This design was run with a modified .lib file in place of the original IHP SG13G2 PDK's. Gate delays, capacitances and power were changed (see the excerpt below), so these are not the results of the original IHP SG13G2. The PDK's .lef, .gds and wire RC files are unchanged.

## config.mk

```make
export PLATFORM = ihp-sg13g2
export DESIGN_NAME = xout_rr_arbiter_flat
export DESIGN_NICKNAME = d
export VERILOG_FILES = /design/src/rtl/xout_rr_arbiter_pkg.sv /design/src/rtl/xout_rr_arbiter_if.sv /design/src/rtl/xout_rr_arbiter_pick.sv /design/src/rtl/xout_rr_arbiter.sv /design/src/flat_wrapper.sv
export SDC_FILE = /design/constraint.sdc
export NUM_CORES = 1
export LEC_CHECK = 0
export BUFFER_PORTS_ARGS = -buffer_cell sg13g2_buf_4
export CORE_MARGIN = 24
export CORE_UTILIZATION = 52
export CTS_CLUSTER_DIAMETER = 80
export DETAILED_ROUTE_END_ITERATION = 7
export GPL_ROUTABILITY_DRIVEN = 0
export GPL_TIMING_DRIVEN = 1
export LIB_FILES = /design/modified/sg13g2_stdcell_typ_1p20V_25C.lib
export MAX_ROUTING_LAYER = Metal4
export PLACE_DENSITY = 0.81
export RECOVER_POWER = 25
export SYNTH_ARGS = -nofsm -noshare
export SYNTH_HDL_FRONTEND = slang
export SYNTH_SLANG_ARGS = --single-unit
```

## constraint.sdc

```tcl
create_clock -name CLK -period 1.7 [get_ports CLK]
set_input_delay 0.255 -clock CLK [delete_from_list [all_inputs] [get_ports CLK]]
set_output_delay 0.255 -clock CLK [all_outputs]
set_load 0.01 [all_outputs]
```

## src/rtl/xout_rr_arbiter_pkg.sv

```systemverilog
// Shared types and the rotate/priority/unrotate pick used by the arbiter.
// Latency: none (types and constant/combinational helpers only).
// Backpressure: not applicable.
package xout_arb_pkg;

  // Largest supported requester count and the index width that covers it
  localparam int MAXREQ = 16;
  localparam int MAXIDX = 4;

  // Default configuration of the block
  localparam int NREQ_DEFAULT = 4;

  typedef enum logic [0:0] {
    IDLE = 1'b0,
    OWN  = 1'b1
  } state_e;

  typedef struct packed {
    logic              found;
    logic [MAXIDX-1:0] idx;
  } pick_t;

  // Index width for n requesters; a single requester still gets one bit
  function automatic int idx_width(input int n);
    return (n > 1) ? $clog2(n) : 1;
  endfunction

  localparam int IDXW = idx_width(NREQ_DEFAULT);

  // First set request at or after ptr, wrapping modulo nreq
  function automatic pick_t rr_pick(input logic [MAXREQ-1:0] req,
                                    input logic [MAXIDX-1:0] ptr,
                                    input int nreq);
    pick_t             r;
    logic [MAXREQ-1:0] rot;
    logic [MAXIDX:0]   j;
    r.found = 1'b0;
    r.idx   = '0;
    rot     = '0;
    // Rotate so that the requester at ptr lands on bit 0
    for (int k = 0; k < MAXREQ; k++) begin
      j = {1'b0, ptr} + (MAXIDX+1)'(k);
      if (j >= (MAXIDX+1)'(nreq)) j = j - (MAXIDX+1)'(nreq);
      if (k < nreq) rot[MAXIDX'(k)] = req[j[MAXIDX-1:0]];
    end
    // Lowest set bit of the rotated vector wins; map it back to an index
    for (int k = MAXREQ-1; k >= 0; k--) begin
      if (rot[MAXIDX'(k)]) begin
        j = {1'b0, ptr} + (MAXIDX+1)'(k);
        if (j >= (MAXIDX+1)'(nreq)) j = j - (MAXIDX+1)'(nreq);
        r.found = 1'b1;
        r.idx   = j[MAXIDX-1:0];
      end
    end
    return r;
  endfunction

endpackage

```

## src/rtl/xout_rr_arbiter_if.sv

```systemverilog
// Requester-side bus of the XOUT arbiter: requests, data, grant and output.
// Latency: none (wires only).
// Backpressure: requesters see GNT; non-owners simply wait.
interface xout_rr_arbiter_if #(
  parameter int NREQ  = 4,
  parameter int WIDTH = 8,
  parameter int IDXW  = 2
);
  logic [NREQ-1:0]       REQ;
  logic [NREQ*WIDTH-1:0] DIN;
  logic [NREQ-1:0]       GNT;
  logic [IDXW-1:0]       GNT_IDX;
  logic [WIDTH-1:0]      XOUT;
  logic                  XVALID;

  // Requester side drives REQ/DIN and observes the grant and output
  modport master (output REQ, DIN, input GNT, GNT_IDX, XOUT, XVALID);
  // Arbiter side
  modport slave  (input REQ, DIN, output GNT, GNT_IDX, XOUT, XVALID);
endinterface

```

## src/rtl/xout_rr_arbiter_pick.sv

```systemverilog
// Round-robin pick: rotate requests to ptr, priority-encode, unrotate.
// Latency: combinational.
// Backpressure: not applicable.
module rr_priority_pick
  import xout_arb_pkg::*;
#(
  parameter int NREQ = 4,
  parameter int IDXW = 2
) (
  input  logic [NREQ-1:0] req,
  input  logic [IDXW-1:0] ptr,
  output logic            found,
  output logic [IDXW-1:0] idx
);

  pick_t pk;

  // Widen to the package's maximum size and narrow the result back
  always_comb begin
    pk    = rr_pick(MAXREQ'(req), MAXIDX'(ptr), NREQ);
    found = pk.found;
    idx   = pk.idx[IDXW-1:0];
  end

endmodule

```

## src/rtl/xout_rr_arbiter.sv

```systemverilog
// Round-robin owner of the shared XOUT register; owner streams one word/cycle.
// Latency: grant 1 edge after request seen in IDLE; data 1 edge after DIN sampled.
// Backpressure: grant held until REQ drops or MAX_HOLD words, then one dead cycle.
module xout_rr_arbiter
  import xout_arb_pkg::*;
#(
  parameter int NREQ     = 4,
  parameter int WIDTH    = 8,
  parameter int MAX_HOLD = 4
) (
  input logic              CLK,
  input logic              RESET,
  xout_rr_arbiter_if.slave bus
);

  localparam int AIDXW = idx_width(NREQ);
  localparam logic [0:0] ST_IDLE = IDLE;
  localparam logic [0:0] ST_OWN  = OWN;

  logic [0:0]       state;
  logic [AIDXW-1:0] ptr;
  logic [7:0]       hcnt;

  logic             pick_found;
  logic [AIDXW-1:0] pick_idx;
  logic [AIDXW-1:0] owner;
  logic             owner_req;
  logic [WIDTH-1:0] owner_dat;
  logic [7:0]       hcnt_nxt;
  logic [AIDXW-1:0] ptr_after;

  rr_priority_pick #(.NREQ(NREQ), .IDXW(AIDXW)) u_pick (
    .req   (bus.REQ),
    .ptr   (ptr),
    .found (pick_found),
    .idx   (pick_idx)
  );

  // Only the owner's lane is selected, so other lanes cannot leak into XOUT
  always_comb begin
    owner     = bus.GNT_IDX;
    owner_req = bus.REQ[owner];
    owner_dat = '0;
    for (int i = 0; i < NREQ; i++) begin
      if (owner == AIDXW'(i)) owner_dat = bus.DIN[i*WIDTH +: WIDTH];
    end
    hcnt_nxt  = hcnt + 8'd1;
    ptr_after = (owner == AIDXW'(NREQ-1)) ? '0 : owner + 1'b1;
  end

  // Grant FSM, hold counter, rotation pointer and the XOUT register
  always_ff @(posedge CLK) begin
    if (RESET) begin
      state       <= ST_IDLE;
      ptr         <= '0;
      hcnt        <= '0;
      bus.GNT     <= '0;
      bus.GNT_IDX <= '0;
      bus.XOUT    <= '0;
      bus.XVALID  <= 1'b0;
    end else begin
      case (state)
        ST_IDLE: begin
          bus.XVALID <= 1'b0;
          if (pick_found) begin
            bus.GNT     <= NREQ'(1) << pick_idx;
            bus.GNT_IDX <= pick_idx;
            hcnt        <= '0;
            state       <= ST_OWN;
          end
        end
        ST_OWN: begin
          if (owner_req) begin
            bus.XOUT   <= owner_dat;
            bus.XVALID <= 1'b1;
            hcnt       <= hcnt_nxt;
          end else begin
            bus.XVALID <= 1'b0;
          end
          // Release on drop or on the last allowed word; that word still lands
          if (!owner_req || (hcnt_nxt == 8'(MAX_HOLD))) begin
            bus.GNT     <= '0;
            bus.GNT_IDX <= '0;
            ptr         <= ptr_after;
            state       <= ST_IDLE;
          end
        end
        default: state <= ST_IDLE;
      endcase
    end
  end

endmodule
```

## src/flat_wrapper.sv

```systemverilog
// flat-port wrapper written by rule: the top's interface ports become plain ports
module xout_rr_arbiter_flat import xout_arb_pkg::*;
#(
  parameter int NREQ     = 4,
  parameter int WIDTH    = 8,
  parameter int MAX_HOLD = 4
)
  (CLK, RESET, bus_REQ, bus_DIN, bus_GNT, bus_GNT_IDX, bus_XOUT, bus_XVALID);
  xout_rr_arbiter_if #(.NREQ(NREQ), .WIDTH(WIDTH)) bus_i ();
  input logic CLK;
  input logic RESET;
  input wire logic [$bits(bus_i.REQ)-1:0] bus_REQ;
  input wire logic [$bits(bus_i.DIN)-1:0] bus_DIN;
  output wire logic [$bits(bus_i.GNT)-1:0] bus_GNT;
  output wire logic [$bits(bus_i.GNT_IDX)-1:0] bus_GNT_IDX;
  output wire logic [$bits(bus_i.XOUT)-1:0] bus_XOUT;
  output wire logic [$bits(bus_i.XVALID)-1:0] bus_XVALID;
  assign bus_i.REQ = bus_REQ;
  assign bus_i.DIN = bus_DIN;
  assign bus_GNT = bus_i.GNT;
  assign bus_GNT_IDX = bus_i.GNT_IDX;
  assign bus_XOUT = bus_i.XOUT;
  assign bus_XVALID = bus_i.XVALID;
  xout_rr_arbiter #(.NREQ(NREQ), .WIDTH(WIDTH), .MAX_HOLD(MAX_HOLD)) u_core (.CLK(CLK), .RESET(RESET), .bus(bus_i));
endmodule
```

## ihp-sg13g2_excerpts/config.mk

```make
# Excerpt of ihp-sg13g2/config.mk
# A value set with ?= is a default, which the design's own settings replace.
export DONT_USE_CELLS += \
sg13g2_lgcp_1 \
sg13g2_sighold \
sg13g2_slgcp_1 \
sg13g2_dfrbp_2
export IO_PLACER_V ?= Metal2
export IO_PLACER_H ?= Metal3
export CORE_MARGIN ?= 17.5
export PLACE_DENSITY ?= 0.65
export MIN_ROUTING_LAYER    ?= Metal2
export MAX_ROUTING_LAYER    ?= Metal5
```

## ihp-sg13g2_excerpts/tech.lef

```lef
# Excerpt of ihp-sg13g2/lef/sg13g2_tech.lef
LAYER Metal1
  TYPE ROUTING ;
  DIRECTION HORIZONTAL ;
  PITCH 0.42 ;
  WIDTH 0.16 ;
END Metal1
LAYER Metal2
  TYPE ROUTING ;
  DIRECTION VERTICAL ;
  PITCH 0.48 ;
  WIDTH 0.20 ;
END Metal2
LAYER Metal3
  TYPE ROUTING ;
  DIRECTION HORIZONTAL ;
  PITCH 0.42 ;
  WIDTH 0.20 ;
END Metal3
LAYER Metal4
  TYPE ROUTING ;
  DIRECTION VERTICAL ;
  PITCH 0.48 ;
  WIDTH 0.20 ;
END Metal4
LAYER Metal5
  TYPE ROUTING ;
  DIRECTION HORIZONTAL ;
  PITCH 0.42 ;
  WIDTH 0.20 ;
END Metal5
# Excerpt of ihp-sg13g2/lef/sg13g2_stdcell.lef
SITE CoreSite
  CLASS CORE ;
  SIZE 0.48 BY 3.78 ;
END CoreSite
```

## ihp-sg13g2_excerpts/setRC.tcl

```tcl
# Excerpt of ihp-sg13g2/setRC.tcl
# Resistance in kohm and capacitance in pF, per um of wire. Final timing uses extracted values instead.
set_layer_rc -layer Metal2 -resistance 2.53519E-03 -capacitance 1.69121E-04
set_layer_rc -layer Metal3 -resistance 1.54329E-03 -capacitance 1.82832E-04
set_layer_rc -layer Metal4 -resistance 6.31424E-04 -capacitance 1.66454E-04
set_layer_rc -layer Metal5 -resistance 6.84051E-04 -capacitance 8.57431E-05
set_wire_rc -signal -resistance 2.07259E-03 -capacitance 1.73072E-04
set_wire_rc -clock -resistance 2.48603E-03 -capacitance 1.44812E-04
```

## ihp-sg13g2_excerpts/modified/cells.lib

```liberty
/* Modified .lib (not the original IHP SG13G2 values) */
/* Excerpt of the modified library that the flow read. Cells: for some kinds of gate, the type with
   the most instances after synthesis of run 1. Some cells of the worst setup path after synthesis
   of run 1 are included. Delay tables are given for some arcs of that path, cut to the rows and
   columns near its slews and loads. Of an arc's conditions, only those that set its delay on the
   path are kept. Further tables are examples, with their first few index points only. Other cells,
   attributes and tables are omitted. */
/* /design/modified/sg13g2_stdcell_typ_1p20V_25C.lib (modified) */
library (sg13g2_stdcell_typ_1p20V_25C) {
  delay_model : table_lookup;
  capacitive_load_unit (1,pf);
  leakage_power_unit : "1pW";
  time_unit : "1ns";
  voltage_unit : "1V";
  input_threshold_pct_fall : 50;
  input_threshold_pct_rise : 50;
  nom_voltage : 1.2;
  output_threshold_pct_fall : 50;
  output_threshold_pct_rise : 50;
  slew_lower_threshold_pct_fall : 20;
  slew_lower_threshold_pct_rise : 20;
  slew_upper_threshold_pct_fall : 80;
  slew_upper_threshold_pct_rise : 80;
  power_lut_template (POWER_7x7ds1) {
    variable_1 : input_transition_time;
    variable_2 : total_output_net_capacitance;
  }
  lu_table_template (TIMING_DELAY_7x7ds1) {
    variable_1 : input_net_transition;
    variable_2 : total_output_net_capacitance;
  }
  power_lut_template (passive_POWER_7x1ds1) {
    variable_1 : input_transition_time;
  }
  cell (sg13g2_a21o_1) {
    area : 12.7008;
    pin (X) {
      direction : "output";
      function : "((A1*A2)+B1)";
      timing () {
        related_pin : "A2";
        timing_sense : positive_unate;
        timing_type : combinational;
        when : "!B1";
        cell_fall (TIMING_DELAY_7x7ds1) {
          index_1 ("0.0186, 0.0966");
          index_2 ("0.001, 0.0234, 0.039");
          values ( \
            "0.138763, 0.227746, 0.277674", \
            "0.18189, 0.27178, 0.321623" \
          );
        }
      }
    }
    pin (A1) {
      direction : "input";
      capacitance : 0.00225559;
    }
    pin (A2) {
      direction : "input";
      capacitance : 0.00233009;
    }
    pin (B1) {
      direction : "input";
      capacitance : 0.00218425;
    }
  }
  cell (sg13g2_a21oi_1) {
    area : 9.072;
    cell_leakage_power : 232.388;
    pin (Y) {
      direction : "output";
      function : "!((A1*A2)+B1)";
    }
    pin (A1) {
      direction : "input";
      capacitance : 0.00250155;
    }
    pin (A2) {
      direction : "input";
      capacitance : 0.00253108;
    }
    pin (B1) {
      direction : "input";
      capacitance : 0.00238898;
    }
  }
  cell (sg13g2_a22oi_1) {
    area : 10.8486;
    pin (Y) {
      direction : "output";
      function : "!((A1*A2)+(B1*B2))";
      timing () {
        related_pin : "A1";
        timing_sense : negative_unate;
        timing_type : combinational;
        when : "(A2 * B1)";
        cell_rise (TIMING_DELAY_7x7ds1) {
          index_1 ("0.0186, 0.0966");
          index_2 ("0.001, 0.0234, 0.039");
          values ( \
            "0.0746239, 0.256059, 0.380523", \
            "0.113199, 0.302021, 0.427" \
          );
        }
      }
    }
    pin (A1) {
      direction : "input";
      capacitance : 0.002576;
    }
    pin (A2) {
      direction : "input";
      capacitance : 0.00256942;
    }
    pin (B1) {
      direction : "input";
      capacitance : 0.00252143;
    }
    pin (B2) {
      direction : "input";
      capacitance : 0.00250277;
    }
  }
  cell (sg13g2_and2_1) {
    area : 9.072;
    cell_leakage_power : 156.875;
    pin (X) {
      direction : "output";
      function : "(A*B)";
      timing () {
        related_pin : "B";
        timing_sense : positive_unate;
        timing_type : combinational;
        cell_fall (TIMING_DELAY_7x7ds1) {
          index_1 ("0.0186, 0.0966");
          index_2 ("0.001, 0.0234, 0.039");
          values ( \
            "0.0737338, 0.141558, 0.183622", \
            "0.116839, 0.18602, 0.228257" \
          );
        }
      }
    }
    pin (A) {
      direction : "input";
      capacitance : 0.0020849;
    }
    pin (B) {
      direction : "input";
      capacitance : 0.00207962;
    }
  }
  cell (sg13g2_buf_1) {
    area : 7.2576;
    cell_leakage_power : 172.095;
    pin (X) {
      direction : "output";
      function : "A";
    }
    pin (A) {
      direction : "input";
      capacitance : 0.00255763;
    }
  }
  cell (sg13g2_buf_4) {
    area : 14.5152;
    pin (X) {
      direction : "output";
      function : "A";
      timing () {
        related_pin : "A";
        timing_sense : positive_unate;
        timing_type : combinational;
        cell_fall (TIMING_DELAY_7x7ds1) {
          index_1 ("0.0186, 0.0966");
          index_2 ("0.001, 0.0936, 0.156");
          values ( \
            "0.0580735, 0.117781, 0.150715", \
            "0.0928559, 0.153501, 0.186581" \
          );
        }
      }
    }
    pin (A) {
      direction : "input";
      capacitance : 0.00418343;
    }
  }
  cell (sg13g2_dfrbpq_1) {
    area : 48.9888;
    cell_leakage_power : 587.093;
    pin (Q) {
      direction : "output";
      function : "IQ";
      timing () {
        related_pin : "CLK";
        timing_sense : non_unate;
        timing_type : rising_edge;
        cell_rise (TIMING_DELAY_7x7ds1) {
          index_1 ("0.0186, 0.0966, 0.174");
          index_2 ("0.001, 0.0234");
          values ( \
            "0.223526, 0.316825", \
            "0.277253, 0.371374", \
            "0.313959, 0.407907" \
          );
        }
      }
    }
    pin (CLK) {
      direction : "input";
      capacitance : 0.00232653;
      internal_power () {
        rise_power (passive_POWER_7x1ds1) {
          index_1 ("0.0186, 0.0966");
          values ( \
            "0.00740136, 0.00714254" \
          );
        }
      }
    }
    pin (D) {
      direction : "input";
      capacitance : 0.00119248;
    }
    pin (RESET_B) {
      direction : "input";
      capacitance : 0.00427279;
    }
    ff (IQ,IQN) {
      clear : "RESET_B'";
      clocked_on : "CLK";
      next_state : "D";
    }
  }
  cell (sg13g2_inv_1) {
    area : 5.4432;
    cell_leakage_power : 76.8639;
    pin (Y) {
      direction : "output";
      function : "!(A)";
      timing () {
        related_pin : "A";
        timing_sense : negative_unate;
        timing_type : combinational;
        cell_rise (TIMING_DELAY_7x7ds1) {
          index_1 ("0.0186, 0.0966, 0.174");
          index_2 ("0.001, 0.0234, 0.039");
          values ( \
            "0.0207703, 0.0857459, 0.129418", \
            "0.0402317, 0.128653, 0.174065", \
            "0.0499539, 0.16264, 0.213349" \
          );
        }
      }
    }
    pin (A) {
      direction : "input";
      capacitance : 0.00246601;
    }
  }
  cell (sg13g2_mux4_1) {
    area : 38.1024;
    cell_leakage_power : 488.224;
    pin (X) {
      direction : "output";
      function : "(A0*(!S0*!S1))+(A1*(S0*!S1))+(A2*(!S0*S1))+(A3*(S0*S1))";
      timing () {
        related_pin : "S0";
        timing_sense : negative_unate;
        timing_type : combinational;
        when : "(A2 * !A3 * S1)";
        cell_fall (TIMING_DELAY_7x7ds1) {
          index_1 ("0.0186, 0.0966");
          index_2 ("0.001, 0.0234");
          values ( \
            "0.18899, 0.267506", \
            "0.227395, 0.305774" \
          );
        }
      }
      internal_power () {
        related_pin : "S1";
        rise_power (POWER_7x7ds1) {
          index_1 ("0.0186, 0.0966");
          index_2 ("0.001, 0.0234");
          values ( \
            "0.00475934, 0.00495083", \
            "0.00494712, 0.00517905" \
          );
        }
      }
    }
    pin (A0) {
      direction : "input";
      capacitance : 0.00319976;
    }
    pin (A1) {
      direction : "input";
      capacitance : 0.0031737;
    }
    pin (A2) {
      direction : "input";
      capacitance : 0.00319821;
    }
    pin (A3) {
      direction : "input";
      capacitance : 0.00326923;
    }
    pin (S0) {
      direction : "input";
      capacitance : 0.0094861;
    }
    pin (S1) {
      direction : "input";
      capacitance : 0.00577076;
    }
  }
  cell (sg13g2_nand2_1) {
    area : 7.2576;
    cell_leakage_power : 187.677;
    pin (Y) {
      direction : "output";
      function : "!(A*B)";
      timing () {
        related_pin : "A";
        timing_sense : negative_unate;
        timing_type : combinational;
        cell_rise (TIMING_DELAY_7x7ds1) {
          index_1 ("0.0186, 0.0966, 0.174");
          index_2 ("0.001, 0.0234");
          values ( \
            "0.0195375, 0.0746999", \
            "0.0375868, 0.111381", \
            "0.0465942, 0.140445" \
          );
        }
      }
      internal_power () {
        related_pin : "B";
        rise_power (POWER_7x7ds1) {
          index_1 ("0.0186, 0.0966");
          index_2 ("0.001, 0.0234, 0.039");
          values ( \
            "0.0012468, 0.0013411, 0.00132532", \
            "0.00114929, 0.00125409, 0.00125741" \
          );
        }
      }
    }
    pin (A) {
      direction : "input";
      capacitance : 0.0024819;
    }
    pin (B) {
      direction : "input";
      capacitance : 0.00256118;
    }
  }
  cell (sg13g2_nor2_1) {
    area : 7.2576;
    cell_leakage_power : 101.167;
    pin (Y) {
      direction : "output";
      function : "!(A+B)";
    }
    pin (A) {
      direction : "input";
      capacitance : 0.00243254;
    }
    pin (B) {
      direction : "input";
      capacitance : 0.00233525;
    }
  }
  cell (sg13g2_nor2_2) {
    area : 10.8864;
    pin (Y) {
      direction : "output";
      function : "!(A+B)";
      timing () {
        related_pin : "B";
        timing_sense : negative_unate;
        timing_type : combinational;
        cell_fall (TIMING_DELAY_7x7ds1) {
          index_1 ("0.174, 0.3294");
          index_2 ("0.001, 0.0234, 0.039");
          values ( \
            "0.0495534, 0.115121, 0.144334", \
            "0.0617896, 0.153361, 0.192316" \
          );
        }
      }
    }
    pin (A) {
      direction : "input";
      capacitance : 0.00464266;
    }
    pin (B) {
      direction : "input";
      capacitance : 0.00448346;
    }
  }
  cell (sg13g2_o21ai_1) {
    area : 9.072;
    cell_leakage_power : 268.477;
    pin (Y) {
      direction : "output";
      function : "!((A1+A2)*B1)";
      timing () {
        related_pin : "A1";
        timing_sense : negative_unate;
        timing_type : combinational;
        cell_rise (TIMING_DELAY_7x7ds1) {
          index_1 ("0.0186, 0.0966");
          index_2 ("0.001, 0.0234, 0.039");
          values ( \
            "0.0614942, 0.205737, 0.304505", \
            "0.0877204, 0.235549, 0.334578" \
          );
        }
      }
    }
    pin (A1) {
      direction : "input";
      capacitance : 0.00323669;
    }
    pin (A2) {
      direction : "input";
      capacitance : 0.00320698;
    }
    pin (B1) {
      direction : "input";
      capacitance : 0.00308124;
    }
  }
  cell (sg13g2_tiehi) {
    area : 7.2576;
    cell_leakage_power : 109.164;
    pin (L_HI) {
      direction : "output";
      function : "1";
    }
  }
  cell (sg13g2_xor2_1) {
    area : 14.5152;
    cell_leakage_power : 255.047;
    pin (X) {
      direction : "output";
      function : "(A^B)";
      timing () {
        related_pin : "A";
        timing_sense : non_unate;
        timing_type : combinational;
        cell_rise (TIMING_DELAY_7x7ds1) {
          index_1 ("0.0186, 0.0966, 0.174");
          index_2 ("0.001, 0.0234, 0.039");
          values ( \
            "0.0845657, 0.27456, 0.404688", \
            "0.125769, 0.322224, 0.452775", \
            "0.150984, 0.362347, 0.493991" \
          );
        }
      }
    }
    pin (A) {
      direction : "input";
      capacitance : 0.00677942;
    }
    pin (B) {
      direction : "input";
      capacitance : 0.00606002;
    }
  }
}
```

(results with the modified .lib)
# ---- Yosys cells after proc, flatten, opt, wreduce, memory -nomap -nowiden
# Cells that the tools add are included.
dict set report word_totals {
  regBits 26
  in_bits 38
  output_inout_bits 15
  wordCells 78
}
dict set report classes {
  add_sub_neg 9
  order_cmp 9
  n_eq_ne 7
  shifts 1
  n_mux 37
  bitwise_logic 1
  n_reduce_logical 7
}
# cell count
set ops {}
lappend ops {{$mux 8} 6}
lappend ops {{$mux 4} 6}
lappend ops {{$lt 4x5->1 const B} 4}
lappend ops {{$mux 5} 4}
lappend ops {{$bmux 1 s4} 4}
lappend ops {{$pmux 8 s2} 1}
lappend ops {{$sub 3x3->4 const B} 3}
lappend ops {{$ge 3x3->1 const B} 3}
lappend ops {{$add 8x1->8 const B} 1}
lappend ops {{$eq 8x3->1 const B} 1}
lappend ops {{$mux 1} 8}
lappend ops {{$pmux 4 s2} 1}
lappend ops {{$reduce_and 2->1} 4}
lappend ops {{$add 2x2->3 const B} 2}
lappend ops {{$mux 2} 3}
lappend ops {{$ne 2x2->1 const B} 3}
lappend ops {{$eq 2x2->1 const B} 2}
lappend ops {{$pmux 1 s2} 2}
lappend ops {{$pmux 2 s2} 1}
lappend ops {{$shl 1x2->4 const A} 1}
lappend ops {{$sub 2x3->4 const B} 1}
lappend ops {{$add 2x1->3 const B} 1}
lappend ops {{$ge 2x3->1 const B} 1}
lappend ops {{$lt 2x3->1 const B} 1}
lappend ops {{7 further kinds} 7}

# ---- Depth between registers and ports, before layout
# Gate-level depths: netlist of run 1.
dict set report depth {
  depth_word 12
  mapped_depth 7
}

# ---- Cells and area by module
# Synthesis of run 1 repeated with hierarchy kept, for this count alone.
dict set report unflattened {
  cells_unflattened 174
  hier_area_um2 2971.9
}
# module instances cells_each area_each_um2 seq_area_each_um2
set by_module_without_submodules {}
lappend by_module_without_submodules {xout_rr_arbiter 1 160 2835.8 1273.7}
lappend by_module_without_submodules {rr_priority_pick 1 14 136.1 0.0}

# ---- Least setup slack after synthesis of run 1
# No wires, ideal clock.
dict set report synth_timing {
  path_type {register to register}
  from {register u_core.bus.GNT_IDX[0] (netlist name)}
  to {register u_core.bus.GNT[1] (netlist name)}
  setup_time_ps 174
  arrival_ps 1194
  t_required_ps 1526
  setup_slack_ps 332
  stages_incl_launch_ff 8
  n_path_buf 2
  cell_sequence {dfrbpq_1 buf_8 mux4_1 and2_1 buf_4 a22oi_1 nor2_2 a21o_1}
}
dict set report synth_via {
  elab_chain_len 6
}
# element line_no
set synth_rtl {}
lappend synth_rtl {{$bmux 1 s2} xout_rr_arbiter.sv:42} ;# owner_req = bus.REQ[owner];
lappend synth_rtl {{$mux 1 (implied by the code)} xout_rr_arbiter.sv:42}
lappend synth_rtl {{$logic_not 1->1} xout_rr_arbiter.sv:81} ;# if (!owner_req || (hcnt_nxt == 8'(MAX_HOLD))) begin
lappend synth_rtl {{$logic_or 1x1->1} xout_rr_arbiter.sv:81}
lappend synth_rtl {{$ne 2x2->1 (no source line)} -}
lappend synth_rtl {{$reduce_and 2->1 (no source line)} -}
# No other way between the ends. The select of a mux whose other input is x is not followed.
# A chain may end at the register's enable or synchronous reset.

# ---- Worst setup path in the final report of run 1
dict set report layout_timing {
  from {register u_core.bus.GNT_IDX[0] (netlist name)}
  to {output port bus_GNT_IDX[0]}
}
# element line_no
set layout_rtl {}
lappend layout_rtl {{to (decl)} flat_wrapper.sv:15} ;# output wire logic [$bits(bus_i.GNT_IDX)-1:0] bus_GNT_IDX;
# No word-level cell between the ends.

# ---- Use of the excerpt's cells after synthesis of run 1
# cell count total_area_um2
set synth_cells_by_type {}
lappend synth_cells_by_type {dfrbpq_1 26 1273.7}
lappend synth_cells_by_type {nand2_1 22 159.7}
lappend synth_cells_by_type {nor2_1 17 123.4}
lappend synth_cells_by_type {a21oi_1 16 145.2}
lappend synth_cells_by_type {mux4_1 9 342.9}
lappend synth_cells_by_type {o21ai_1 8 72.6}
lappend synth_cells_by_type {buf_1 7 50.8}
lappend synth_cells_by_type {inv_1 5 27.2}
lappend synth_cells_by_type {xor2_1 4 58.1}
lappend synth_cells_by_type {and2_1 4 36.3}
lappend synth_cells_by_type {a21o_1 3 38.1}
lappend synth_cells_by_type {buf_4 1 14.5}
lappend synth_cells_by_type {nor2_2 1 10.9}
lappend synth_cells_by_type {a22oi_1 1 10.8}
lappend synth_cells_by_type {tiehi 1 7.3}
lappend synth_cells_by_type {{types not in the excerpt (12)} 30 361.1}
lappend synth_cells_by_type {total 155 2732.4}

# ---- Cell delays on the worst setup path before layout of run 1
# No wires, ideal clock.
dict set report synth_path_start {
  path_type {register to register}
  launch_clock_arrival_ns 0.0000
}
# cell arc edge_in_out in_slew_ns fanout load_cap_pF arc_delay_ns out_arrival_ns
set synth_arcs {}
lappend synth_arcs {dfrbpq_1 CLK->Q rise->rise 0.0000 2 0.0198 0.2890 0.2890}
lappend synth_arcs {buf_8 A->X rise->rise 0.1279 4 0.0365 0.1096 0.3987}
lappend synth_arcs {mux4_1 S0->X rise->fall 0.0337 3 0.0070 0.2175 0.6162}
lappend synth_arcs {and2_1 B->X fall->fall 0.0493 1 0.0040 0.0999 0.7161}
lappend synth_arcs {buf_4 A->X fall->fall 0.0316 9 0.0224 0.0777 0.7938}
lappend synth_arcs {a22oi_1 A1->Y fall->rise 0.0301 4 0.0124 0.1731 0.9669}
lappend synth_arcs {nor2_2 B->Y rise->fall 0.1982 3 0.0069 0.0697 1.0366}
lappend synth_arcs {a21o_1 A2->X fall->fall 0.0500 1 0.0012 0.1569 1.1935}
dict set report synth_path_end {
  arrival_ns 1.1935
  t_required_ns 1.5257
  setup_slack_ns 0.3322
}

(results with the modified .lib)
==> results.json, run 1 <==
{
  "outcome": "finished, final reports clean",
  "cts_setup_buffers": 0,
  "rows": 18,
  "worst_setup_path_start_kind": "register",
  "netlist-cell-type-count": 27,
  "synth.top_cells.by_area": "dfrbpq_1 47%, mux4_1 13%, nand2_1 5.8%, a21oi_1 5.3%, nor2_1 4.5%",
  "synthesis.yosys.warnings": 1,
  "worst_pin_slew_ns": 0.325,
  "most-common-layout-cells": "47 x buf_4, 26 x dfrbpq_1, 26 x tiehi",
  "drc": 0,
  "synth_seq_area_share_pct": 46.6,
  "maxClockFrequency_ghz": 0.697,
  "power.density_cell_area_nw_per_um2": 275,
  "grt_pass1_wl_um": 9860,
  "cts_tree": "done",
  "drtPass1Iterations": 4,
  "routed_wire_length_per_instance_um": 25.6,
  "die_area_um2": 14500,
  "final.fill_count": 226,
  "postCtsHoldBufs": 0,
  "final_layout_size_suffix_gt1_share_pct": 19.9,
  "maxSlewViolCount": 0,
  "design.core.area_um2": 4930,
  "first_global_vias": 1458,
  "maxCapViolCount": 0,
  "buffer_ports.inserted": 52,
  "finalClockSkew_ns": 0.00729,
  "final-setup-viol-count": 0,
  "postSynthAreaPerCell_um2": 17.6,
  "timing.final.crit_period_ns": 1.44,
  "number_of_max_fanout_violations_in_the_final_report": 0,
  "design.final.nets": 279,
  "largest_net_degree_at_the_start_of_global_routing": 9,
  "floorplan.io_pins": 53,
  "netlist_area_um2": 2730,
  "clock_tree.htree_level_count": 2,
  "dieWidth_um": 120,
  "worst-endpoint-arrival_ns": 1.18,
  "grt_util_all_layers_pct": 8.73,
  "vias": 1350,
  "sink_of_the_worst_hold_path": "u_core.bus.GNT[1]",
  "final_hold_viol_count": 0,
  "grt_antenna_before_repair": 0,
  "startpoint_of_the_worst_hold_path": "RESET",
  "post_synthesis_instance_total": 155,
  "critical_path.reg2reg.endpoint": "u_core.bus.GNT[3]",
  "cts_root_buffer": "buf_4",
  "starting_density_of_the_core_pct": 55.4,
  "yosys_register_bits": 26,
  "worstReg2RegStart": "u_core.bus.GNT_IDX[0]",
  "period_share_pct": 84.4,
  "min_path_cells": 3,
  "first_iter_violations": 104,
  "place_hpwl_um": 5230,
  "synth_top_area_cell": "dfrbpq_1",
  "taps": 0,
  "critical_path_class": "reg -> out",
  "critical_path.endpoint_type": "output pin",
  "irDropWorstVdd_v": 0.00255,
  "route.antenna.remaining_nets": 0,
  "cts-buffers-inserted": 5,
  "post_cts_resize_count": 0,
  "setup_tns_ns": 0,
  "syn_to_final_growth_pct": 36.7,
  "crit_path_max_fanout": 8,
  "die_height_um": 120,
  "grt_setup_unrepaired": "false",
  "p_leak_uw": 0.162,
  "ff2ff_setup_slack_ns": 0.28,
  "route.detailed.vias_per_inst": 5.60,
  "cts.sink_count": 26,
  "clk_path_buf_depth": 2,
  "wirelength_um": 6170,
  "final-seq-area_um2": 1270,
  "worst_slew_margin_rel_pct": 87.0,
  "worstHoldPathType": "in -> reg",
  "multiInputGateArea_um2": 1340,
  "mostFrequentLayoutCell": "buf_4",
  "r2r_depth": 5,
  "clk_pin_slew_ns": 0.04,
  "finalNonFillerCells": 241,
  "worst_skew_pair.late_latency_ns": 0.18,
  "overflow": 0,
  "number_of_placed_instances_taps_included": 234,
  "worstPathRequired_ns": 1.44,
  "yosys.area.top_type_share_pct": 46.6,
  "antenna_cells_inserted": 0
}
==> how the worst max path moves through the flow <==
stage,slack [ns],depth (start not counted),from,endpoint
floorplan,0.33,7,u_core.bus.GNT_IDX[0],u_core.bus.GNT[1]
global placement,0.33,5,u_core.bus.GNT_IDX[0],u_core.bus.XOUT[4]
detailed placement,0.28,6,bus_REQ[2],u_core.bus.GNT[3]
CTS,0.25,3,u_core.bus.GNT_IDX[0],bus_GNT_IDX[0]
global route,0.13,5,u_core.bus.GNT_IDX[0],u_core.bus.GNT[3]
finish,0.26,3,u_core.bus.GNT_IDX[0],bus_GNT_IDX[0]
==> power by group <==
group,internal [uW],total (uW),switching [uW]
Combinational,108,208,100
Sequential,582,593,11.6
Clock,102,225,123
==> area by class of cell <==
type | count | area share (%)
timing repair buffer | 63 | 22.1
tie | 26 | 5.05
clock inverter | 2 | 0.291
clock buffer | 5 | 1.94
inverter | 5 | 0.729
multi-input combinational | 114 | 35.7
sequential | 26 | 34.1
==> per-stage QoR <==
step	cell area [um2]	hold WS [ns]	setup WS, ns	util [%]	power (uW)
after floorplan	2910	0.379	0.332	-	710
after global placement	3660	0.384	0.327	74.2	805
after detailed placement	3660	0.401	0.284	74.2	813
after CTS	3740	0.332	0.246	75.9	1040
after global routing	3740	0.335	0.125	75.8	1080
final	3740	0.337	0.264	75.8	1030
==> routing by layer <==
layer	GRT usage [%]	part of all wire [%]	wire length [um]	vias to the layer above
Metal3	8.53	38	2340	41
Metal4	0	2.2	137	0
Metal1	-	-	-	726
Metal5	-	0	0	-
Metal2	17.7	60	3690	583
==> synth_stat cells <==
cell,number
and3_1,1
a21o_1,3
xor2_1,4
buf_8,1
nor2_1,17
nor2b_1,5
dfrbpq_1,26
a221oi_1,2
and4_1,1
nor2_2,1
buf_1,7
inv_1,5
buf_4,1
and2_1,4
nand4_1,1
nand2_1,22
nand3b_1,2
nand3_1,4
mux4_1,9
o21ai_1,8
a21oi_1,16
nand2b_1,2
xnor2_1,1
mux2_1,3
tiehi,1
nor4_1,7
a22oi_1,1
==> kinds of logic (layout without fill, tap and decap cells) <==
group	Yosys count	count (layout)	synth area share, %
flops	26	26	46.6
other cells	1	26	0.266
compound gates	30	30	10.8
buf+inv	14	75	4.25
mux	12	12	14.5
simple gates	67	67	20.9
xor+xnor	5	5	2.66
==> critical path: stages (launching register included) <==
cell      delay (ns)
dfrbpq_1        0.31
buf_1           0.20
buf_1           0.32
buf_4           0.18
==> sequential cells by signal (all words and copies together), names as in the netlist <==
register            cells
u_core.bus.GNT_IDX      2
u_core.bus.XOUT         8
u_core.ptr              2
u_core.hcnt             8
u_core.bus.XVALID       1
u_core.bus.GNT          4
u_core.state            1
No activity file was read; power rests on OpenSTA's default activity.
==> inputs of run 2 (changes only) <==
--- a/config.mk
+++ b/config.mk
@@ -7,14 +7,14 @@
 export LEC_CHECK = 0
 export BUFFER_PORTS_ARGS = -buffer_cell sg13g2_buf_4
 export CORE_MARGIN = 24
-export CORE_UTILIZATION = 52
+export CORE_UTILIZATION = 47
 export CTS_CLUSTER_DIAMETER = 80
 export DETAILED_ROUTE_END_ITERATION = 7
 export GPL_ROUTABILITY_DRIVEN = 0
 export GPL_TIMING_DRIVEN = 1
 export LIB_FILES = /design/modified/sg13g2_stdcell_typ_1p20V_25C.lib
 export MAX_ROUTING_LAYER = Metal4
-export PLACE_DENSITY = 0.81
+export PLACE_DENSITY = 0.78
 export RECOVER_POWER = 25
 export SYNTH_ARGS = -nofsm -noshare
 export SYNTH_HDL_FRONTEND = slang
==> constraint.sdc (replaced) <==
create_clock -name CLK -period 1.2 [get_ports CLK]
set_input_delay 0.18 -clock CLK [delete_from_list [all_inputs] [get_ports CLK]]
set_output_delay 0.18 -clock CLK [all_outputs]
set_load 0.01 [all_outputs]
(results with the modified .lib)
==> run 2 against run 1 <==
Effect of this change: the run now ends with negative setup slack unresolved; count of clock-buffer cells in the layout unchanged; highest routed layer unchanged; worst setup slack worse by 0.39 ns; utilization up 2.9 points.
==> results.json, run 2 (synthesis results as in run 1) <==
{
  "outcome": "complete, but fails checks",
  "failed_checks": "negative setup slack",
  "combinationalPowerShare_pct": 24.7,
  "crit_path_max_fanout": 4,
  "die_area_um2": 15400,
  "floorplan.io_pins": 53,
  "worst_pin_slew_ns": 0.230,
  "crit_buf_inv": 7,
  "antenna_cells_inserted": 0,
  "worst_setup_path_start_kind": "register",
  "finalClockSkew_ns": 0.00618,
  "place_hpwl_um": 5700,
  "worstPathCellList": "and2_1 -> nand3_1 -> buf_4 -> buf_1 -> buf_1 -> buf_1 -> buf_1 -> buf_1 -> buf_1 -> nand2_1 -> a221oi_1",
  "final_layout_size_suffix_gt1_share_pct": 33.6,
  "worstHoldPathType": "in -> reg",
  "postCtsHoldBufs": 0,
  "final_critical_path_setup_slack_ns": -0.126,
  "power.density_cell_area_nw_per_um2": 365,
  "die_height_um": 124,
  "routed_wire_length_per_instance_um": 26.6,
  "worst_slew_margin_rel_pct": 90.8,
  "drtPass1Iterations": 4,
  "largest_net_degree_at_the_start_of_global_routing": 9,
  "clk_pin_slew_ns": 0.05,
  "buffer_ports.inserted": 52,
  "switching_power_uw": 388,
  "final-seq-area_um2": 1280,
  "cell_internal_pwr_uw": 1170,
  "clk_path_buf_depth": 2,
  "grt_antenna_before_repair": 0,
  "maxClockFrequency_ghz": 0.754,
  "fraction_of_power_consumed_by_sequential_logic_pct": 53.9,
  "grt_util_all_layers_pct": 8.95,
  "period_share_pct": 111,
  "final-setup-viol-count": 18,
  "critical_path_class": "reg -> reg",
  "cts-buffers-inserted": 5,
  "timing.final.crit_period_ns": 1.33,
  "vias": 1594,
  "final_hold_viol_count": 0,
  "design.core.area_um2": 5450,
  "multiInputGateArea_um2": 1450,
  "cts_root_buffer": "buf_4",
  "syn_to_final_growth_pct": 56.7,
  "critical_path.slowest_cell": "dfrbpq_1",
  "maxSlewViolCount": 0,
  "drc": 0,
  "rows": 19,
  "number_of_max_fanout_violations_in_the_final_report": 0,
  "worst-endpoint-arrival_ns": 1.29,
  "setup_tns_ns": -1.27,
  "critical_path.endpoint_type": "register",
  "route.antenna.remaining_nets": 0,
  "p_leak_uw": 0.176,
  "top_regs": "u_core.bus.XOUT x8, u_core.hcnt x8, u_core.bus.GNT x4",
  "taps": 0,
  "most-common-layout-cells": "53 x buf_4, 38 x buf_1, 26 x tiehi",
  "final.fill_count": 234,
  "grt_pass1_wl_um": 11100,
  "overflow": 0,
  "worstPathRequired_ns": 1.17,
  "clock_power_share_pct": 21.4,
  "dieWidth_um": 124,
  "first_global_vias": 1631,
  "route.detailed.vias_per_inst": 5.63,
  "design.final.nets": 320,
  "cpLargestDelayFamily": "buffers and inverters",
  "cts.sink_count": 26,
  "worst_path_largest_cell_delay_ns": 0.27,
  "first_iter_violations": 112,
  "detailedPlace.worstSlack_ns": -0.0725,
  "irDropWorstVdd_v": 0.00425,
  "cts_tree": "done",
  "clock_tree.htree_level_count": 2,
  "maxCapViolCount": 0,
  "worst_skew_pair.late_latency_ns": 0.18,
  "p_sw_share_pct": 24.8,
  "cp_common_cell": "buf_1",
  "mostFrequentLayoutCell": "buf_4",
  "wirelength_um": 7520,
  "grt_setup_unrepaired": "true",
  "starting_density_of_the_core_pct": 50.2
}
run 2: cell types whose count changed in the layout (fill, tap and decap cells not counted), sizes merged:
cell         previous run  this run
buf                    59       105
dlygate4sd2             9         4
inv                     7         8
run 2: metal layers:
layer	vias up	GRT usage (%)	routed length, um
Metal1	807	-	-
Metal2	739	19.0	4720
Metal3	48	7.96	2560
Metal5	-	-	0
Metal4	0	0.209	249
run 2: area by class of cell:
cell class	count	area share [%]
tie	26	4.41
timing repair buffer	104	29.1
multi-input combinational	114	33.9
clock buffer	5	1.69
sequential	26	29.9
inverter	5	0.636
clock inverter	3	0.381
run 2: metrics by stage:
stage / power [uW] / utilization [%] / cells / hold slack, ns / cell area, um2
floorplan: 1010 / - / 180 / 0.331 / 2920
CTS: 1530 / 75.3 / 277 / 0.149 / 4100
global placement: 1170 / 70.8 / 257 / 0.341 / 3850
finish: 1560 / 78.6 / 283 / 0.157 / 4280
detailed placement: 1180 / 70.8 / 257 / 0.347 / 3850
global route: 1640 / 78.6 / 283 / 0.149 / 4280
run 2: path summary, 6_finish.rpt:
kind | start | endpoint | slack (ns) | depth (start not counted)
worst min register to register | u_core.bus.GNT[0] | u_core.bus.GNT[0] | 0.38 | 2
worst min-delay path | RESET | u_core.ptr[1] | 0.16 | 2
worst max-delay path | u_core.hcnt[0] | u_core.bus.GNT_IDX[1] | -0.13 | 11
worst max register to register | u_core.hcnt[0] | u_core.bus.GNT_IDX[1] | -0.13 | 11
run 2: repair_timing:
item | in CTS | in global routing
setup endpoints to repair | 20 | 25
resized for setup | 13 | 27
setup buffers | 13 | 9
pin swaps | 11 | 14
cloned | 0 | 0
run 2: power groups by stage:
stage	Combinational, uW	Sequential (uW)	Clock, uW
2_1_floorplan	150	856	0
3_3_place_gp	315	851	0
3_5_place_dp	327	853	0
4_1_cts	345	843	344
5_1_grt	417	845	378
6_report	386	843	335
==> inputs of run 3 (changes only) <==
--- a/config.mk
+++ b/config.mk
@@ -11,11 +11,11 @@
 export CTS_CLUSTER_DIAMETER = 80
 export DETAILED_ROUTE_END_ITERATION = 7
 export GPL_ROUTABILITY_DRIVEN = 0
-export GPL_TIMING_DRIVEN = 1
 export LIB_FILES = /design/modified/sg13g2_stdcell_typ_1p20V_25C.lib
 export MAX_ROUTING_LAYER = Metal4
 export PLACE_DENSITY = 0.78
 export RECOVER_POWER = 25
+export REMOVE_ABC_BUFFERS = 1
 export SYNTH_ARGS = -nofsm -noshare
 export SYNTH_HDL_FRONTEND = slang
 export SYNTH_SLANG_ARGS = --single-unit
(results with the modified .lib)
==> run 3 against run 2 <==
Effect of this change: the run still ends with negative setup slack unresolved; clock skew about the same; fmax up 1.9%; largest cell class unchanged; clock power shrank 3%; power shrank 3.7%; count of clock-buffer cells in the layout is the same; highest routed layer unchanged; non-clock buffer count decreased by 19; combinational power shrank 12%; hold slack hardly changed; routed wire length shrank 8.2%; die area unchanged.
==> results.json, run 3 (synthesis results as in run 1) <==
{
  "route.detailed.vias_per_inst": 5.64,
  "worstPathRequired_ns": 1.22,
  "route.antenna.remaining_nets": 0,
  "clk_pin_slew_ns": 0.05,
  "clock_tree.htree_level_count": 2,
  "worst_setup_path_start_kind": "register",
  "most-common-layout-cells": "55 x buf_4, 26 x tiehi, 22 x buf_1, 22 x dfrbpq_1, 20 x nand2_1",
  "maxClockFrequency_ghz": 0.769,
  "critical_path.endpoint_type": "register",
  "worst-endpoint-arrival_ns": 1.32,
  "irDropWorstVdd_v": 0.00310,
  "antenna_cells_inserted": 0,
  "worstPathCellList": "mux4_1 -> and2_1 -> buf_1 -> a22oi_1 -> nor2_2 -> a21o_1",
  "final-setup-viol-count": 17,
  "drc": 0,
  "final_layout_size_suffix_gt1_share_pct": 30.4,
  "clk_path_buf_depth": 2,
  "floorplan.io_pins": 53,
  "worst_pin_slew_ns": 0.269,
  "dieWidth_um": 124,
  "grt_antenna_before_repair": 0,
  "design.core.area_um2": 5450,
  "worst_path_largest_cell_delay_ns": 0.29,
  "period_share_pct": 108,
  "critical_path.slowest_cell": "dfrbpq_2",
  "cts_root_buffer": "buf_4",
  "largest_net_degree_at_the_start_of_global_routing": 9,
  "timing.final.crit_period_ns": 1.30,
  "routed_wire_length_per_instance_um": 26.3,
  "syn_to_final_growth_pct": 46.3,
  "buffer_ports.inserted": 52,
  "maxSlewViolCount": 0,
  "grt_util_all_layers_pct": 8.76,
  "taps": 0,
  "finalClockSkew_ns": 0.00594,
  "detailedPlace.worstSlack_ns": -0.112,
  "grt_setup_unrepaired": "true",
  "number_of_max_fanout_violations_in_the_final_report": 0,
  "first_global_vias": 1523,
  "final-seq-area_um2": 1280,
  "place_hpwl_um": 5700,
  "final.fill_count": 243,
  "overflow": 0,
  "maxCapViolCount": 0,
  "design.final.nets": 301,
  "die_height_um": 124,
  "cts-buffers-inserted": 5,
  "starting_density_of_the_core_pct": 50.2,
  "worstHoldPathType": "in -> reg",
  "worst_slew_margin_rel_pct": 89.3,
  "die_area_um2": 15400,
  "drtPass1Iterations": 4,
  "final_critical_path_setup_slack_ns": -0.101,
  "ff2ff_setup_slack_ns": -0.10,
  "wirelength_um": 6900,
  "failed_checks": "negative setup slack",
  "final_hold_viol_count": 0,
  "cts.sink_count": 26,
  "p_leak_uw": 0.201,
  "vias": 1484,
  "grt_pass1_wl_um": 10700,
  "setup_tns_ns": -0.811,
  "rows": 19,
  "first_iter_violations": 87,
  "outcome": "complete, but fails checks",
  "cts_tree": "done",
  "critical_path_class": "reg -> reg",
  "multiInputGateArea_um2": 1380,
  "top_regs": "u_core.bus.XOUT x8, u_core.hcnt x8, u_core.bus.GNT x4",
  "worst_skew_pair.late_latency_ns": 0.19,
  "crit_path_max_fanout": 3,
  "power.density_cell_area_nw_per_um2": 377,
  "mostFrequentLayoutCell": "buf_4"
}
## run 3: cell count changes in the layout (fill, tap and decap cells not counted), moves of 2 or more
| cell | delta |
|---|---|
| buf_1 | -16 |
| nand2_2 | -5 |
| buf_4 | +2 |
| a21oi_1 | +7 |
| a21oi_2 | -7 |
| nand2_1 | +5 |
| buf_8 | -5 |
## run 3: report_power, final
| part | switching [uW] | internal [uW] |
|---|---|---|
| combinational | 161 | 177 |
| clock | 179 | 145 |
| sequential | 18.5 | 825 |
| total | 359 | 1150 |
## run 3: critical path: cells and delay by family, from the launching register on
family / cells / cell delay [ns]
AO/OA/AOI/OAI: 2 / 0.34
buffers and inverters: 1 / 0.07
flip-flops: 1 / 0.29
multiplexers: 1 / 0.23
AND/OR/NAND/NOR: 2 / 0.21
## run 3: layer usage
metal	global-route usage [%]	up-vias	wire length (um)
Metal1	-	769	-
Metal3	8.05	33	2440
Metal5	-	-	0
Metal2	18.2	682	4270
Metal4	0.209	0	191
## run 3: final cells by class
type                    instances  share of cell area [%]
clock buffers                   5                    1.81
clock inverters                 2                   0.272
inverters                       5                   0.681
multi-input cells             114                    34.6
flip-flops and latches         26                    32.0
tie cells                      26                    4.72
repair buffers                 85                    25.9
## run 3: through the flow
step / cell area [um2] / utilization, % / instances / hold WS, ns / total power (uW)
6_report: 4000 / 73.4 / 263 / 0.157 / 1510
5_1_grt: 4000 / 73.4 / 263 / 0.153 / 1580
4_1_cts: 3910 / 71.8 / 258 / 0.156 / 1500
3_5_place_dp: 3780 / 69.3 / 249 / 0.361 / 1170
3_3_place_gp: 3780 / 69.3 / 249 / 0.359 / 1150
2_1_floorplan: 2830 / - / 171 / 0.251 / 992
## run 3: worst paths after layout
kind | from | end | cells after the start
worst min-delay path | RESET | u_core.ptr[1] | 2
worst min register to register | u_core.bus.XOUT[3] | u_core.bus.XOUT[3] | 2
worst max-delay path | u_core.bus.GNT_IDX[0] | u_core.bus.GNT[2] | 6
worst max register to register | u_core.bus.GNT_IDX[0] | u_core.bus.GNT[2] | 6
## run 3: repair_timing
item                                    CTS  global route
setup buffers                             2             6
gates resized for setup                   8            16
endpoints found under the setup margin   25            23
pin swaps                                 6            15
hold buffers                              0             0
